===== src/rtl/serial_addsub_ctrl.sv =====
// serial_addsub_ctrl: bit-serial add/subtract controller.
// Latches two WIDTH-bit operands and an op code, then feeds one shared
// full add/subtract cell one bit per clock (LSB first). The result and the
// carry/borrow, overflow and zero flags are registered only on the edge that
// handles the final bit, so the outputs never show partial values.
module serial_addsub_ctrl #(
    parameter int WIDTH = 4
) (
    input  logic             clk,
    input  logic             rst,
    input  logic             init,
    input  logic             op,
    input  logic [WIDTH-1:0] A,
    input  logic [WIDTH-1:0] B,
    output logic [WIDTH-1:0] result,
    output logic             cout,
    output logic             ovf,
    output logic             zero,
    output logic             busy,
    output logic             done
);

    // One extra counter bit so the counter cannot wrap before bit WIDTH-1.
    localparam int CNT_W = $clog2(WIDTH) + 1;
    localparam logic [CNT_W-1:0] LAST_BIT = CNT_W'(WIDTH - 1);

    typedef enum logic [1:0] {
        IDLE = 2'd0,
        RUN  = 2'd1,
        DONE = 2'd2
    } state_t;

    state_t state, state_next;

    logic [WIDTH-1:0] sa;       // first operand, shifted right each bit
    logic [WIDTH-1:0] sb;       // second operand (inverted for subtract)
    logic [WIDTH-1:0] sr;       // partial result, filled from the MSB end
    logic [WIDTH-1:0] sr_next;
    logic [CNT_W-1:0] cnt;      // index of the bit handled on the next edge
    logic             c;        // carry into the current bit
    logic             c_next;   // carry out of the current bit
    logic             s;        // sum bit of the current bit
    logic             op_q;     // latched op code
    logic             last_bit; // this edge processes bit WIDTH-1

    // Sum output of the shared full add cell.
    function automatic logic cell_sum(input logic a, input logic b, input logic ci);
        return a ^ b ^ ci;
    endfunction

    // Carry output of the shared full add cell (majority of the three inputs).
    function automatic logic cell_carry(input logic a, input logic b, input logic ci);
        return (a & b) | (a & ci) | (b & ci);
    endfunction

    // Shared cell and next partial result for the bit currently at position 0.
    always_comb begin
        s        = cell_sum(sa[0], sb[0], c);
        c_next   = cell_carry(sa[0], sb[0], c);
        sr_next  = {s, sr[WIDTH-1:1]};
        last_bit = (state == RUN) && (cnt == LAST_BIT);
    end

    // State register.
    always_ff @(posedge clk or posedge rst) begin
        if (rst) begin
            state <= IDLE;
        end else begin
            state <= state_next;
        end
    end

    // Next-state logic: start only from IDLE, leave RUN after the last bit,
    // and spend exactly one cycle in DONE.
    always_comb begin
        state_next = state;
        case (state)
            IDLE: begin
                if (init) begin
                    state_next = RUN;
                end
            end
            RUN: begin
                if (last_bit) begin
                    state_next = DONE;
                end
            end
            DONE: begin
                state_next = IDLE;
            end
            default: begin
                state_next = IDLE;
            end
        endcase
    end

    // Operand capture and bit-serial shifting; reset discards any partial work.
    always_ff @(posedge clk or posedge rst) begin
        if (rst) begin
            sa   <= '0;
            sb   <= '0;
            sr   <= '0;
            cnt  <= '0;
            c    <= 1'b0;
            op_q <= 1'b0;
        end else begin
            case (state)
                IDLE: begin
                    if (init) begin
                        // Subtract as A + ~B + 1: invert B and preload carry.
                        sa   <= A;
                        sb   <= op ? ~B : B;
                        c    <= op;
                        op_q <= op;
                        cnt  <= '0;
                        sr   <= '0;
                    end
                end
                RUN: begin
                    sa  <= sa >> 1;
                    sb  <= sb >> 1;
                    sr  <= sr_next;
                    c   <= c_next;
                    cnt <= cnt + CNT_W'(1);
                end
                default: begin
                end
            endcase
        end
    end

    // Result and flag registers, updated only when the final bit completes.
    // On that edge c is the carry into the MSB and c_next the carry out,
    // so their difference is the signed overflow. For subtract the adder
    // carry is the inverse of the borrow.
    always_ff @(posedge clk or posedge rst) begin
        if (rst) begin
            result <= '0;
            cout   <= 1'b0;
            ovf    <= 1'b0;
            zero   <= 1'b0;
        end else if (last_bit) begin
            result <= sr_next;
            cout   <= c_next ^ op_q;
            ovf    <= c ^ c_next;
            zero   <= (sr_next == '0);
        end
    end

    // Moore status outputs decoded from the registered state.
    always_comb begin
        busy = (state == RUN);
        done = (state == DONE);
    end

endmodule


===== config.mk =====
export PLATFORM = ihp-sg13g2
export DESIGN_NAME = serial_addsub_ctrl
export DESIGN_NICKNAME = d
export VERILOG_FILES = /design/src/rtl/serial_addsub_ctrl.sv
export SDC_FILE = /design/constraint.sdc
export NUM_CORES = 1
export LEC_CHECK = 0
export BUFFER_PORTS_ARGS = -buffer_cell sg13g2_buf_2
export CORE_MARGIN = 22
export CORE_UTILIZATION = 45
export DETAILED_ROUTE_END_ITERATION = 16
export PLACE_DENSITY = 0.7
export RECOVER_POWER = 50
export SETUP_SLACK_MARGIN = 0.1
export SYNTH_ARGS = -nofsm -noshare
export SYNTH_HDL_FRONTEND = slang
export SYNTH_SLANG_ARGS = --single-unit

===== constraint.sdc =====
create_clock -name clk -period 1 [get_ports clk]
set_clock_uncertainty 0.15 [all_clocks]
set_input_delay 0.2 -clock clk [delete_from_list [all_inputs] [get_ports clk]]
set_output_delay 0.2 -clock clk [all_outputs]
set_load 0.02 [all_outputs]

-- Word-level counts from Yosys, hierarchy flattened
Index checks and enable logic that the tools add are counted.
W data, S select, Z words.
- add/sub/neg operators: 1
- equality and inequality tests: 5
- multiplexer cells: 14
- bitwise gates (word level): 10
- reduce and logical (&&, ||, !) cells: 7
- operator list (kind ; count):
    $pmux W4 S2 ; 3
    $mux W4 ; 4
    $pmux W3 S2 ; 1
    $reduce_and A2 Y1 ; 3
    $logic_not A4 Y1 ; 1
    $mux W2 ; 2
    $not A4 Y4 ; 1
    $pmux W2 S2 ; 1
    $xor A1 B1 Y1 ; 4
    $add A3 B1 Y3 const B ; 1
    $and A1 B1 Y1 ; 3
    $eq A3 B2 Y1 const B ; 1
    $mux W3 ; 1
    $eq A2 B1 Y1 const B ; 1
    $eq A2 B2 Y1 const B ; 1
    $logic_not A2 Y1 ; 1
    $ne A2 B1 Y1 const B ; 1
    $ne A2 B2 Y1 const B ; 1
    $or A1 B1 Y1 ; 2
    $pmux W1 S2 ; 1
    $reduce_bool A2 Y1 ; 1
    $logic_and A1 B1 Y1 ; 1
    $mux W1 ; 1
- bits in registers: 26

-- Depth between registers and ports, before layout
Gate-level depths: netlist of run 1.
- depth after elaboration: 4
- depth in mapped cells: 5
- gate-level depth less buffers: 4

-- Least setup slack after synthesis of run 1
No wires, ideal clock.
- path kind: reg2reg
- start point: reg state[0]
- end point: reg result[3]
- setup time: 123 ps
- arrival: 721 ps
- required time: 727 ps
- path slack: 6 ps
- cell stages (with the launch flop): 5
- clock period less this slack: 994 ps
- path through: dfrbpq_1 > inv_4 > nor4_2 > buf_8 > mux2_2
- word-level cells in the longest chain between the ends: 2
- RTL lines (item ; RTL line ; text):
    start: declaration ; 33 ; state_t state, state_next;
    start signal: assignment ; 69 ; state <= state_next;
    $eq A2 B1 Y1 ; 61 ; last_bit = (state == RUN) && (cnt == LAST_BIT);
    $logic_and A1 B1 Y1 ; 61 ;
    end signal: assignment ; 143 ; result <= sr_next;
    end: declaration ; 15 ; output logic [WIDTH-1:0] result,
No other way between the ends.
A chain may end at the register's enable or synchronous reset.

-- Worst setup path in the final report of run 1
- start point: reg state[1]
- end point: reg sb[2]
- word-level cells in the longest chain between the ends: 3
- RTL lines (item ; RTL line ; text):
    $eq A2 B1 Y1 / $logic_not A2 Y1 (equally long branches) ; 107 ; case (state)
    $reduce_bool A2 Y1 (no source line) / $ne A2 B2 Y1 (equally long branches) ; - ;
    $reduce_and A2 Y1 (no source line) ; - ;
    end signal: assignment ; 112 ; sb <= op ? ~B : B;
    end signal: assignment ; 121 ; sb <= sb >> 1;
    end: declaration ; 36 ; logic [WIDTH-1:0] sb;
Parallel ways exist; a longest one is shown, timed or not.

==> results of run 1 <==
## per-stage QoR
stage / area (sq um) / TNS, ps
5_1_grt: 2830 / -1870
3_3_place_gp: 2470 / 0
2_1_floorplan: 2150 / 0
6_report: 2830 / -645
3_5_place_dp: 2470 / -51.2
4_1_cts: 2700 / -354
## power breakdown
| group | total (mW) | switching, mW | internal [mW] |
|---|---|---|---|
| Sequential | 2.13 | 0.195 | 1.94 |
| Clock | 0.328 | 0.218 | 0.110 |
| Combinational | 1.62 | 0.768 | 0.849 |
## cell families after synthesis
group                     after synthesis
AOI/OAI and AO/OA                      34
DFF                                    25
and+or+nand+nor                        21
buffers and inverters                  15
muxes                                   9
xor gates and xnor gates                7
## metal layers
layer	GRT usage	wire (microns)	up-vias
Metal5	0	0	-
Metal4	0.00154	129	0
Metal3	0.0787	1950	20
Metal2	0.119	2280	482
Metal1	-	-	539
## worst max-delay path by stage
stage	endpoint	startpoint	cells after the start	slack [ps]
3_3_place_gp	sb[3]	state[1]	5	30
3_5_place_dp	cnt[1]	state[1]	6	-20
2_1_floorplan	result[3]	state[0]	4	40
4_1_cts	done	state[1]	4	-60
6_report	sb[2]	state[1]	6	-70
5_1_grt	sa[3]	state[1]	6	-150
## flip-flops by register name (all words and copies together) (netlist names)
signal	count
c	1
cnt	3
cout	1
op_q	1
ovf	1
result	4
sa	4
sb	4
sr	3
state	2
zero	1
## worst min-delay path: stages
cell	delay, ps
buf_2	60
a22oi_1	70
o21ai_1	60
## cells in the mapped netlist, types with 2 or more instances
library cell  instances
dfrbpq_1             25
mux2_1                8
nor2b_1               2
nor2_1               10
buf_2                 3
a22oi_1              21
xor2_1                4
inv_1                 7
a21oi_1               3
nand2_1               4
o21ai_1              10
inv_4                 2
xnor2_1               3
buf_1                 2
## repair_timing
| action | CTS | global route |
|---|---|---|
| hold buffers | 0 | 0 |
| endpoints found under the setup margin | 26 | 33 |
| gates resized for setup | 20 | 15 |
| hold endpoints to repair | 0 | 0 |
| pin swaps | 8 | 5 |
| setup buffers | 8 | 10 |
## final cells by class
class                           count  area [sq um]
Multi-Input combinational cell     71           833
Clock buffer                        5          45.4
Timing Repair Buffer               62           628
Inverter                            9          72.6
Clock inverter                      3          16.3
Fill cell                         249          1840
Sequential cell                    25          1240
==> out/summary.txt, run 1 <==
status - finished, violations left
violated checks - setup timing
Via Count - 1041
Skew-Pair Late Insertion Delay - 210 ps
RSZ-0062 raised after global routing - yes
CP Cell Sequence - buf_2 -> buf_8 -> nor2_2 -> buf_2 -> a22oi_1 -> o21ai_1
die width - 113 microns
Leakage - 133 nW
WL per Instance - 24.9 microns
Synth Net Count - 123
fin worst setup slack - -73.1 ps
post-synthesis sequential area ratio - 0.571
final cell count without fillers - 175
area delta synth->final - 32.0%
Tot GR Track Use - 0.0486
# placed instances - 149
drt first pass iters - 4
CP Launch Type - flop
Rel. slew slack - 0.911
flop2flop setup slack - -70 ps
# rows - 18
largest net degree at the start of global routing - 9
max-cap violation count - 0
Worst Path Max Fanout - 5
worst vdd ir - 14500 uV
Final period util - 1.07
starting density of the core - 0.460
mapped cell area - 2150 sq um
1st-iter DRT viols - 31
power per cell area - 1440 nW/um^2
fin. max-slew vios - 0
CP Capture Type - flop
CTS sink count - 25
H-tree depth - 2
# port buffers - 20
Detail Route Antenna Nets - 0
fraction of layout cells with a size suffix above 1 - 0.366
most frequent CP cell - buf_2
top cells by area, synth - dfrbpq_1 (57%), a22oi_1 (11%), mux2_1 (6.8%)
commonest non-fill, non-tap cells in the layout - buf_2 (32), buf_1 (26), a22oi_1 (21)
Worst Path Buf+Inv - 3
Fmax - 932 MHz
NumNets Final - 186
Setup WS pre-CTS - -20.0 ps
Synth top area share - 0.571
Slew @ Worst Pin - 224 ps
Final Hold Viols - 0
arrival time at the worst endpoint - 1010 ps
commonest non-fill, non-tap cell in the layout - buf_2
vias per inst - 5.95
TritonCTS clock tree - done
I/O pin cnt - 21
Post-Route WL - 4370 microns
Worst Hold End - sa[0]
final worst path period need - 1070 ps
Core Area - 4670 sq um
FF+latch count, synth - 25
slowest stage cell, crit path - dfrbpq_2
reg2reg start - state[1]
Syn. warnings - 1
post-synthesis mux area share - 0.0770
DP HPWL - 2920 microns
diodes inserted - 0
Clk pin slew, worst setup/hold paths - 80 ps
HP Start - A[0]
vias in the first global route - 1054
biggest area consumer among synthesized cells - dfrbpq_1
Synth Flop Type - dfrbpq_1
max-fanout violation count - 0
worst r2r dst - sb[2]
DR DRC count - 0
largest family of logic cells by synthesized area - compound AO/OA/AOI/OAI gates
global-route wire length before repair - 6710 microns
xor/xnor share of the synthesized area - 0.0474
total grt overflow - 0
Tap Cells - 0
Min Hold Slack - 54.3 ps
Yosys cell types - 21
die area - 12800 sq um
Final Util - 0.607
Crit path max-delay family - buffers and inverters
crit path kind - reg -> reg
hold path depth - 3
Crit path required time - 930 ps
final setup fails - 16
area share of and/or/nand/nor cells after synthesis - 0.0854
largest buffer count on any clock path - 2
CTS Buf Count - 5
Placer Congestion - 0.506
syn avg cell area - 19.3 sq um
slowest stage delay, CP - 230 ps
initial antenna violation count - 0
Hold WC Path Type - in -> reg
clk root buf - buf_2
post-synthesis compound-gate area fraction - 0.161
Gate Count Post-Synth - 111
worst-case reg-to-reg path depth - 6
Die H - 113 microns
Tot Pwr - 4.08 mW
(Power assumes the default switching activity.)
==> inputs of run 2 (changes only) <==
--- a/config.mk
+++ b/config.mk
@@ -7,9 +7,9 @@
 export LEC_CHECK = 0
 export BUFFER_PORTS_ARGS = -buffer_cell sg13g2_buf_2
 export CORE_MARGIN = 22
-export CORE_UTILIZATION = 45
+export CORE_UTILIZATION = 30
 export DETAILED_ROUTE_END_ITERATION = 16
-export PLACE_DENSITY = 0.7
+export PLACE_DENSITY = 0.49
 export RECOVER_POWER = 50
 export SETUP_SLACK_MARGIN = 0.1
 export SYNTH_ARGS = -nofsm -noshare
==> out/summary.txt, run 2 (synthesized netlist as in run 1, its figures left out) <==
arrival time at the worst endpoint - 710 ps (-300 ps)
Tot GR Track Use - 0.0357 (-0.0128)
vias per inst - 5.73 (-3.7%)
# port buffers - 20 (unchanged)
DR WL Metal3 - 2000 microns (+2.2%)
Hold WC Path Type - in -> reg
Post-Route WL - 3990 microns (-8.6%)
CTS Buf Count - 5 (unchanged)
total grt overflow - 0 (unchanged)
worst vdd ir - 8940 uV (-38%)
Final Cell Area - 2860 sq um (+1.0%)
Multi-input gate area - 833 sq um (unchanged)
violated checks - setup timing
WL per Instance - 23.3 microns (-6.5%)
Clk pin slew, worst setup/hold paths - 50 ps (-30 ps)
hold-fix buffers at CTS - 0 (unchanged)
die area - 16500 sq um (+29%)
RSZ-0062 raised after global routing - yes
Final period util - 1.06 (-0.0138)
Reg area - 1230 sq um (-0.59%)
crit path kind - reg -> out
fraction of layout cells with a size suffix above 1 - 0.357 (-0.00899)
drt first pass iters - 4 (unchanged)
Int Pwr - 2.99 mW (+3.2%)
largest registers - result: 4 flops, sa: 4 flops, sb: 4 flops
Metal2 WL - 1950 microns (-15%)
# placed instances - 147 (-1.3%)
commonest non-fill, non-tap cell in the layout - buf_2
Detail Route Antenna Nets - 0 (unchanged)
CP Launch Type - flop
sequential power share - 0.519 (-0.004)
CTS sink count - 25 (unchanged)
final setup fails - 12 (-4)
CP startpoint - state[1]
Placer Congestion - 0.511 (+1.1%)
CP Capture Type - output pin
clk root buf - buf_4
Clk network pwr share - 0.100 (+0.020)
Die H - 129 microns (+14%)
Leakage - 279 nW (+110%)
routed wl Metal4 - 49 microns (-62%)
Final Util - 0.408 (-0.199)
diodes inserted - 0 (unchanged)
global-route wire length before repair - 6420 microns (-4.3%)
HP Start - A[1]
final cell count without fillers - 171 (-2.3%)
Skew-Pair Late Insertion Delay - 190 ps (-20 ps)
Fmax - 944 MHz (+1.3%)
Via Count - 980 (-5.9%)
final worst path period need - 1060 ps (-13.8 ps)
power per cell area - 1440 nW/um^2 (-0.16%)
initial antenna violation count - 0 (unchanged)
fin. max-slew vios - 0 (unchanged)
Rel. slew slack - 0.900 (-0.0110)
slowest stage delay, CP - 220 ps (about the same)
sw power - 1.12 mW (-4.9%)
max-fanout violation count - 0 (unchanged)
Worst Path Max Fanout - 3 (-2)
Tap Cells - 0 (unchanged)
Core Area - 7030 sq um (+50%)
Final Hold Viols - 0 (unchanged)
1st-iter DRT viols - 55 (+77%)
TritonCTS clock tree - done
commonest non-fill, non-tap cells in the layout - buf_2 (26), buf_1 (22), a22oi_1 (21), dfrbpq_1 (21), o21ai_1 (10)
combinational fraction of design power - 0.381 (-0.015)
most frequent CP cell - buf_8
I/O pin cnt - 21 (unchanged)
DR DRC count - 0 (unchanged)
Slew @ Worst Pin - 252 ps (+27.6 ps)
DP HPWL - 2900 microns (-0.70%)
Switching Share - 0.273 (-0.0164)
CP Cell Sequence - buf_8 -> nor2_2 -> buf_2 -> buf_8
Crit path required time - 650 ps (-280 ps)
vias in the first global route - 1033 (-2.0%)
starting density of the core - 0.306 (-0.154)
slowest stage cell, crit path - dfrbpq_2
fill count - 439 (+76%)
area delta synth->final - 33.4%
DP Area - 2470 sq um (+0.15%)
largest net degree at the start of global routing - 9 (unchanged)
max-cap violation count - 0 (unchanged)
fin worst setup slack - -59.3 ps (+13.8 ps)
largest buffer count on any clock path - 2 (unchanged)
H-tree depth - 2 (unchanged)
die width - 129 microns (+14%)
status - finished, violations left
reg2reg start - state[1]
NumNets Final - 182 (-2.2%)
# rows - 22 (+4)
-- run 2: cell count changes in the layout (fill, tap and decap cells not counted) --
cell | previous run | this run
buf_1 | 26 | 22
dfrbpq_1 | 17 | 21
dfrbpq_2 | 8 | 4
buf_8 | 7 | 8
buf_4 | 2 | 6
a21oi_1 | 3 | 1
nor4_2 | 2 | 1
a21oi_2 | 0 | 2
buf_16 | 0 | 1
inv_8 | 1 | 0
nor4_1 | 0 | 1
inv_4 | 2 | 3
buf_2 | 32 | 26
-- run 2: through the flow --
stage,total power [mW],setup TNS [ps],worst slack [ps],hold slack [ps]
3_5_place_dp,3.35,-492,-76.8,136
4_1_cts,4.04,-96.5,-61.8,57.0
2_1_floorplan,2.90,0,41.2,113
6_report,4.12,-194,-59.3,61.9
3_3_place_gp,3.33,-337,-56.4,140
5_1_grt,4.35,-879,-108,60.6
-- run 2: critical path, delay by kind of cell, from the launching register on --
family                 cells  cell delay, ps
flip-flops                 1             220
AND/OR/NAND/NOR            1              50
buffers and inverters      3             250
-- run 2: path summary, 6_finish.rpt --
kind,end,cells past startpoint,slack [ps]
hold / removal,sa[1],3,60
hold reg to reg,sa[2],2,150
setup reg to reg,sb[0],7,-40
setup / recovery,busy,4,-60
min in group asynchronous,ovf,2,90
max in group asynchronous,cnt[0],3,290
-- run 2: repair_timing --
item	in CTS	in global routing
gates resized for setup	24	8
pin swaps	16	4
setup buffers	15	1
setup endpoints to repair	25	25
-- run 2: area by class of cell --
class	count	area share
flip-flops and latches	25	0.430
multi-input cells	71	0.291
repair buffers	58	0.225
clock buffers	5	0.0253
inverters	9	0.0228
clock inverters	3	0.00570
-- run 2: metal layers --
metal | share of wire | up-vias | track usage
Metal1 | - | 537 | -
Metal2 | 0.49 | 428 | 0.0831
Metal3 | 0.50 | 15 | 0.0622
Metal4 | 0.012 | 0 | 0
Metal5 | 0 | - | 0
-- run 2: power groups by stage --
stage                     sequential, mW  combinational [mW]  clock [mW]
after floorplan                     2.19               0.707           0
after global placement              2.14                1.19           0
after detailed placement            2.15                1.20           0
after CTS                           2.14                1.48       0.425
after global routing                2.17                1.72       0.462
final                               2.14                1.57       0.410
==> inputs of run 3 (changes only) <==
--- a/config.mk
+++ b/config.mk
@@ -8,6 +8,7 @@
 export BUFFER_PORTS_ARGS = -buffer_cell sg13g2_buf_2
 export CORE_MARGIN = 22
 export CORE_UTILIZATION = 30
+export CTS_BUF_LIST = sg13g2_buf_8 sg13g2_buf_16
 export DETAILED_ROUTE_END_ITERATION = 16
 export PLACE_DENSITY = 0.49
 export RECOVER_POWER = 50
==> out/summary.txt, run 3 (synthesized netlist as in run 1, its figures left out) <==
status - finished, violations left
violated checks - setup timing
# rows - 22 (unchanged)
Worst Path Max Fanout - 3 (unchanged)
Final Hold Viols - 0 (unchanged)
power per cell area - 1520 nW/um^2 (+6.0%)
CP startpoint - state[1]
commonest non-fill, non-tap cell in the layout - buf_2
routed wl Metal4 - 3 microns (-94%)
DR DRC count - 0 (unchanged)
commonest non-fill, non-tap cells in the layout - buf_2 (24), a22oi_1 (21), buf_1 (21)
crit path kind - reg -> out
starting density of the core - 0.306 (unchanged)
initial antenna violation count - 0 (unchanged)
Via Count - 974 (-0.61%)
sequential power share - 0.473 (-0.046)
Hold WC Path Type - in -> reg
vias per inst - 5.66 (-1.2%)
Clk network pwr share - 0.138 (+0.038)
drt first pass iters - 4 (unchanged)
clk root buf - buf_8
Int Pwr - 3.34 mW (+12%)
Switching Share - 0.265 (-0.00811)
Leakage - 275 nW (-1.2%)
I/O pin cnt - 21 (unchanged)
max-fanout violation count - 0 (unchanged)
largest buffer count on any clock path - 2 (unchanged)
# port buffers - 20 (unchanged)
Detail Route Antenna Nets - 0 (unchanged)
Final Cell Area - 2980 sq um (+4.2%)
die width - 129 microns (unchanged)
Setup WS pre-CTS - -76.8 ps (unchanged)
TritonCTS clock tree - done
reg2reg start - state[1]
CTS sink count - 25 (unchanged)
Tap Cells - 0 (unchanged)
fin worst setup slack - -32.9 ps (+26.4 ps)
Clk pin slew, worst setup/hold paths - 30 ps (-20 ps)
Rel. slew slack - 0.903 (+0.00304)
sw power - 1.21 mW (+7.2%)
Fmax - 968 MHz (+2.6%)
Skew-Pair Late Insertion Delay - 140 ps (-50 ps)
final setup fails - 2 (-10)
fin. max-slew vios - 0 (unchanged)
largest registers - result: 4 flops, sa: 4 flops, sb: 4 flops
vias in the first global route - 1028 (-0.48%)
combinational fraction of design power - 0.389 (+0.008)
hold path depth - 3 (unchanged)
HP Start - A[1]
CP Capture Type - output pin
max-cap violation count - 0 (unchanged)
worst vdd ir - 8370 uV (-6.4%)
CTS Buf Count - 5 (unchanged)
Post-Route WL - 4150 microns (+4.0%)
Crit path required time - 650 ps (about the same)
global-route wire length before repair - 6370 microns (-0.78%)
diodes inserted - 0 (unchanged)
DP Area - 2470 sq um (unchanged)
Final Util - 0.425 (+0.0173)
Metal2 WL - 2150 microns (+10%)
arrival time at the worst endpoint - 680 ps (-30 ps)
Final period util - 1.03 (-0.0264)
Tot GR Track Use - 0.0358 (+0.0000632)
Slew @ Worst Pin - 244 ps (-7.61 ps)
DP HPWL - 2900 microns (unchanged)
Tot Pwr - 4.55 mW (+11%)
DR WL Metal3 - 2000 microns (+0.25%)
flop2flop setup slack - 0 ps (+40 ps)
H-tree depth - 2 (unchanged)
Die H - 129 microns (unchanged)
WL per Instance - 24.1 microns (+3.4%)
Worst Hold End - sa[1]
CP Launch Type - flop
area delta synth->final - 39.1%
hold-fix buffers at CTS - 0 (unchanged)
die area - 16500 sq um (unchanged)
largest net degree at the start of global routing - 9 (unchanged)
1st-iter DRT viols - 36 (-35%)
Core Area - 7030 sq um (unchanged)
final worst path period need - 1030 ps (-26.4 ps)
total grt overflow - 0 (unchanged)
worst-case reg-to-reg path depth - 7 (unchanged)
NumNets Final - 183 (+0.55%)
worst r2r dst - sb[0]
RSZ-0062 raised after global routing - yes
Placer Congestion - 0.511 (unchanged)
fraction of layout cells with a size suffix above 1 - 0.384 (+0.0270)
[run 3: critical path: stages (launching register included)]
cell      delay (ps)
dfrbpq_2         210
buf_8             90
nor2_2            80
buf_8             90
buf_8             70
[run 3: metrics by stage]
stage / TNS [ps] / hold slack, ps / std cells
after global routing: -208 / 120 / 172
after CTS: -2.77 / 112 / 168
after global placement: -337 / 140 / 147
final: -34.1 / 115 / 172
after floorplan: 0 / 113 / 111
after detailed placement: -492 / 136 / 147
[run 3: power groups by stage]
stage	logic, mW	clock network [mW]	registers (mW)
after detailed placement	1.20	0	2.15
final	1.77	0.629	2.15
after global routing	1.92	0.678	2.19
after floorplan	0.707	0	2.19
after global placement	1.19	0	2.14
after CTS	1.47	0.639	2.14
[run 3: worst max path at each step]
stage | endpoint | slack [ps]
after floorplan | result[3] | 40
after global placement | sr[1] | -60
after detailed placement | sr[2] | -80
after CTS | busy | -3
after global routing | busy | -70
final | busy | -30
[run 3: what timing repair did]
action                     4_1_cts  5_1_grt
setup buffers                   13        4
gates resized for setup         23       18
setup endpoints to repair       25       24
pin swaps                        9        7
[run 3: routing by layer]
metal   GRT usage  up-vias  share of wire
Metal1          -      537              -
Metal2     0.0825      435           0.52
Metal3     0.0629        2           0.48
Metal4          0        0        0.00072
Metal5          0        -              0
[run 3: final cells by class]
cell class	count	area, sq um
fill	431	4040
multi-input combinational	71	836
inverter	9	65.3
timing repair buffer	59	713
clock inverter	3	16.3
sequential	25	1240
clock buffer	5	118
